--- src/rtl/partial_eval_sequencer.sv ---
// rtl/partial_eval_sequencer.sv - one-shot preload/settle/sample sequencer for an extracted partial circuit
// Optional build macro PEVAL_CHECK_EN adds cmd_expect/rsp_mismatch comparison of the sampled output.
module partial_eval_sequencer #(
  parameter int W_I    = 2,
  parameter int W_R    = 2,
  parameter int N_LIFT = 4,
  parameter int W_O    = 4,
  parameter int CNT_W  = 4
) (
  input  logic              CLK,
  input  logic              ASYNCRESETN,
  input  logic              cmd_valid,
  output logic              cmd_ready,
  input  logic [W_I-1:0]    cmd_i0,
  input  logic [N_LIFT-1:0] cmd_lifted,
  input  logic [W_R-1:0]    cmd_pre0,
  input  logic [W_R-1:0]    cmd_pre1,
  input  logic [CNT_W-1:0]  cmd_cycles,
  output logic [W_I-1:0]    dut_i0,
  output logic [N_LIFT-1:0] dut_lifted,
  output logic [W_R-1:0]    dut_reg0_in,
  output logic [W_R-1:0]    dut_reg1_in,
  input  logic [W_R-1:0]    dut_reg0_out,
  input  logic [W_R-1:0]    dut_reg1_out,
  input  logic [W_O-1:0]    dut_o,
  output logic              rsp_valid,
  input  logic              rsp_ready,
  output logic [W_O-1:0]    rsp_o,
  output logic              busy
`ifdef PEVAL_CHECK_EN
  ,
  input  logic [W_O-1:0]    cmd_expect,
  output logic              rsp_mismatch
`endif
);

  typedef enum logic [2:0] {
    S_IDLE,
    S_PRELOAD,
    S_RUN,
    S_CAPTURE,
    S_RESP
  } state_t;

  state_t             state, state_nxt;
  logic [W_I-1:0]     i0_q;
  logic [N_LIFT-1:0]  lift_q;
  logic [W_R-1:0]     pre0_q, pre1_q;
  logic [CNT_W-1:0]   cnt_q;
  logic [W_O-1:0]     rsp_o_q;
  logic               accept;

  assign accept     = cmd_valid & cmd_ready;
  assign dut_i0     = i0_q;
  assign dut_lifted = lift_q;
  assign rsp_o      = rsp_o_q;

`ifdef PEVAL_CHECK_EN
  logic [W_O-1:0] exp_q;
  logic           mis_q;

  always_ff @(posedge CLK or negedge ASYNCRESETN) begin
    if (!ASYNCRESETN) begin
      exp_q <= '0;
      mis_q <= 1'b0;
    end else begin
      if (accept) exp_q <= cmd_expect;
      if (state == S_CAPTURE) mis_q <= (dut_o != exp_q);
    end
  end

  assign rsp_mismatch = mis_q;
`endif

  // The settle count is loaded at accept; PRELOAD leaves it untouched so RUN sees cmd_cycles.
  always_ff @(posedge CLK or negedge ASYNCRESETN) begin
    if (!ASYNCRESETN) begin
      state   <= S_IDLE;
      i0_q    <= '0;
      lift_q  <= '0;
      pre0_q  <= '0;
      pre1_q  <= '0;
      cnt_q   <= '0;
      rsp_o_q <= '0;
    end else begin
      state <= state_nxt;
      if (accept) begin
        i0_q   <= cmd_i0;
        lift_q <= cmd_lifted;
        pre0_q <= cmd_pre0;
        pre1_q <= cmd_pre1;
        cnt_q  <= cmd_cycles;
      end
      if (state == S_RUN) cnt_q <= cnt_q - 1'b1;
      if (state == S_CAPTURE) rsp_o_q <= dut_o;
    end
  end

  always_comb begin
    state_nxt   = state;
    cmd_ready   = 1'b0;
    rsp_valid   = 1'b0;
    busy        = 1'b1;
    dut_reg0_in = dut_reg0_out;
    dut_reg1_in = dut_reg1_out;
    case (state)
      S_IDLE: begin
        cmd_ready = 1'b1;
        busy      = 1'b0;
        if (cmd_valid) state_nxt = S_PRELOAD;
      end
      S_PRELOAD: begin
        dut_reg0_in = pre0_q;
        dut_reg1_in = pre1_q;
        state_nxt   = (cnt_q != '0) ? S_RUN : S_CAPTURE;
      end
      S_RUN: begin
        dut_reg0_in = pre0_q;
        dut_reg1_in = pre1_q;
        if (cnt_q == CNT_W'(1)) state_nxt = S_CAPTURE;
      end
      S_CAPTURE: begin
        dut_reg0_in = pre0_q;
        dut_reg1_in = pre1_q;
        state_nxt   = S_RESP;
      end
      S_RESP: begin
        rsp_valid = 1'b1;
        if (rsp_ready) state_nxt = S_IDLE;
      end
      default: state_nxt = S_IDLE;
    endcase
  end

endmodule

--- config.mk ---
export PLATFORM = ihp-sg13g2
export DESIGN_NAME = partial_eval_sequencer
export DESIGN_NICKNAME = d
export VERILOG_FILES = /design/src/rtl/partial_eval_sequencer.sv
export SDC_FILE = /design/constraint.sdc
export NUM_CORES = 1
export LEC_CHECK = 0
export BUFFER_PORTS_ARGS = -buffer_cell sg13g2_buf_2
export CORE_AREA = 20 20 83 86
export CTS_BUF_LIST = sg13g2_buf_8
export DETAILED_ROUTE_END_ITERATION = 10
export DIE_AREA = 0 0 103 106
export PLACE_DENSITY = 0.74
export SLEW_MARGIN = 20
export SYNTH_ARGS = -nofsm -noshare
export SYNTH_HDL_FRONTEND = slang
export SYNTH_SLANG_ARGS = --single-unit
--- constraint.sdc ---
create_clock -name CLK -period 2.2 [get_ports CLK]
set_input_delay 0.11 -clock CLK [delete_from_list [all_inputs] [get_ports CLK]]
set_output_delay 0.11 -clock CLK [all_outputs]
set_load 0.01 [all_outputs]
==> metrics.txt <==
overall routing resource usage=4.90%; DRT iter0 DRCs=60; HPWL after DPL=3010 µm; Cells after Synth=84; Max Cap Viol=0; I/O Pins=43; Leak=109 nW; crit path cell chain=buf_1 > nor2_1 > nor2_1 > mux2_1 > buf_2; filler instances=198; vias in the first global route=829; hold_buf cts=0; Slew Limit Fails=0; Final setup viols=0; Final Skew=0.00372 ns; layout cell share with drive strength beyond 1=36.5%; Synth Warn #=1; Sink Count=21; wire length per cell=26.7 µm; vias per cell=5.55; total die area=10900 µm²; fin nets=162; stages on the worst setup path=5; Metal2 usage=13.0%; CP Buf/Inv Count=2; setup bufs post-CTS=0; n_diodes=0; critical path type=reg -> out; Fin Hold WS=0.109 ns; Clk Latency, worst-skew pair=0.14 ns; RSZ-0062 raised after global routing=no; post-layout minimum cycle time=1.20 ns; max frequency=830 MHz; Metal3 Use GR=7.47%; final hold violation count=0; post-synthesis register bit count=21; drt drc=0; TritonCTS clock tree=built; cell family with most CP delay=simple AND/OR/NAND/NOR gates; # resized after CTS=0; Port Buffers=42; Mean Syn Cell Area=21.7 µm²; Critical Path End Type=output pin; Min-Delay Path Class=in -> reg; Die W=103 µm; status=complete, no violations; CTS clk-pin slew, worst paths=0.03 ns; die height=106 µm; Slew @ Worst Pin=0.280 ns; Site Rows=16; critical-path maximum fanout=7; starting density of the core=48.2%; Required @ worst endpoint=2.09 ns; gr busiest metal=Metal2; largest net degree at the start of global routing=9; syn nets=110; post-synthesis cell area=1820 µm²; Routed Antenna Nets=0; Worst slew margin=88.8%; number of H-tree levels=2; vias=760; CP max stage delay=0.22 ns; DRT Wirelength=3660 µm; R2R depth=4; Clock Path Buffers=2; Most Frequent Cell on Critical Path=nor2_1; Final Cell Area=2300 µm²; Final period util=54.8%; Hold Crit Depth=2; Final Util=60.8%; critical path's slowest cell=mux2_1; DP Area=2160 µm²; initial antenna violation count=0; crit start category=register; first-pass GRT wire length=5600 µm; Metal4 usage=0%; sequential cell area=1030 µm²; Max VDD drop=10200 µV; Initial DRT Pass Iterations=4; critical path arrival=1.09 ns; final setup TNS=0 ns; Synth-to-Final Area Change=26.1%; core area=3770 µm²; Yosys cell types=23; area of the multi-input gates=679 µm²; n_taps=0; max-fanout violation count=0; clk root buf=buf_8; TritonCTS buffer count=5; Pwr Total=1.69 mW; global placement routability congestion=0.560; PwrDens=738 nW/µm²; remaining global-route overflow=0; sequential area share after synthesis=56.5%
-- worst register-to-register path, stage delays in order (launching register included) --
cell,delay (ns)
dfrbpq_1,0.17
or2_2,0.16
nor2_2,0.16
buf_1,0.25
mux2_1,0.22
-- placed cells by master, fill, tap and decap left out, drive strengths merged --
cell type / count
nand2: 3
mux2: 18
nand3b: 2
a21oi: 1
inv: 7
nor2b: 3
o21ai: 4
xnor2: 1
a22oi: 4
nor2: 7
or4: 1
nor3: 4
nor4: 1
buf: 54
nand3: 3
dfrbpq: 21
nand2b: 2
or2: 1
-- path summary, 6_finish.rpt --
path / end / startpoint / slack, ns
max in group asynchronous: cnt_q[0] / ASYNCRESETN / 1.62
min reg2reg: cnt_q[3] / cnt_q[3] / 0.31
max reg2reg: dut_lifted[3] / state[0] / 1.11
max: dut_reg1_in[1] / state[1] / 1.0
min in group asynchronous: dut_lifted[2] / ASYNCRESETN / 0.16
min: state[2] / rsp_ready / 0.11
-- synth_stat cells, drive strengths merged --
cell type / number / area, µm²
mux2: 18 / 328
inv: 4 / 21.8
nor3: 4 / 36.3
or4: 1 / 14.5
a21oi: 1 / 9.07
o21ai: 4 / 36.3
buf: 4 / 90.7
xnor2: 1 / 14.5
a22oi: 4 / 43.4
or2: 1 / 10.9
dfrbpq: 21 / 1030
nand2b: 2 / 18.1
nand2: 3 / 21.8
nor2b: 3 / 27.2
nor2: 7 / 54.4
nand3: 3 / 27.2
nand3b: 2 / 25.4
nor4: 1 / 10.9
-- sequential cells by signal, summed over array words and instances (netlist names) --
name and count:
dut_i0 2, pre0_q 2, pre1_q 2, state 3
cnt_q 4, dut_lifted 4, rsp_o 4
-- final cells by class --
class / count / area share (%)
clock buffer: 5 / 5.14
clock inverter: 3 / 0.711
inverter: 4 / 0.949
multi-input combinational: 55 / 29.6
sequential: 21 / 44.8
timing repair buffer: 49 / 18.8
-- layer usage --
metal   part of all wire, %  wire length [µm]
Metal2                   56              2040
Metal4                 0.60                22
Metal5                    0                 0
Metal3                   44              1600
-- report_power, final --
group	switching [mW]	internal (mW)	total [mW]
registers	0.0729	0.781	0.854
logic	0.260	0.313	0.573
clock network	0.0958	0.171	0.267
-- through the flow --
stage	setup slack, ns	cells
3_5_place_dp	1.12	129
6_report	0.995	137
4_1_cts	0.987	137
2_1_floorplan	1.27	84
3_3_place_gp	1.13	129
5_1_grt	0.883	137
-- cell families after synthesis --
family                    share of synthesized area (%)
and+or+nand+nor                                    13.6
DFF                                                56.5
muxes                                              18.0
AOI/OAI and AO/OA                                  4.88
buffers and inverters                              6.18
xor gates and xnor gates                          0.798
Power figures use the tool's default switching activity.
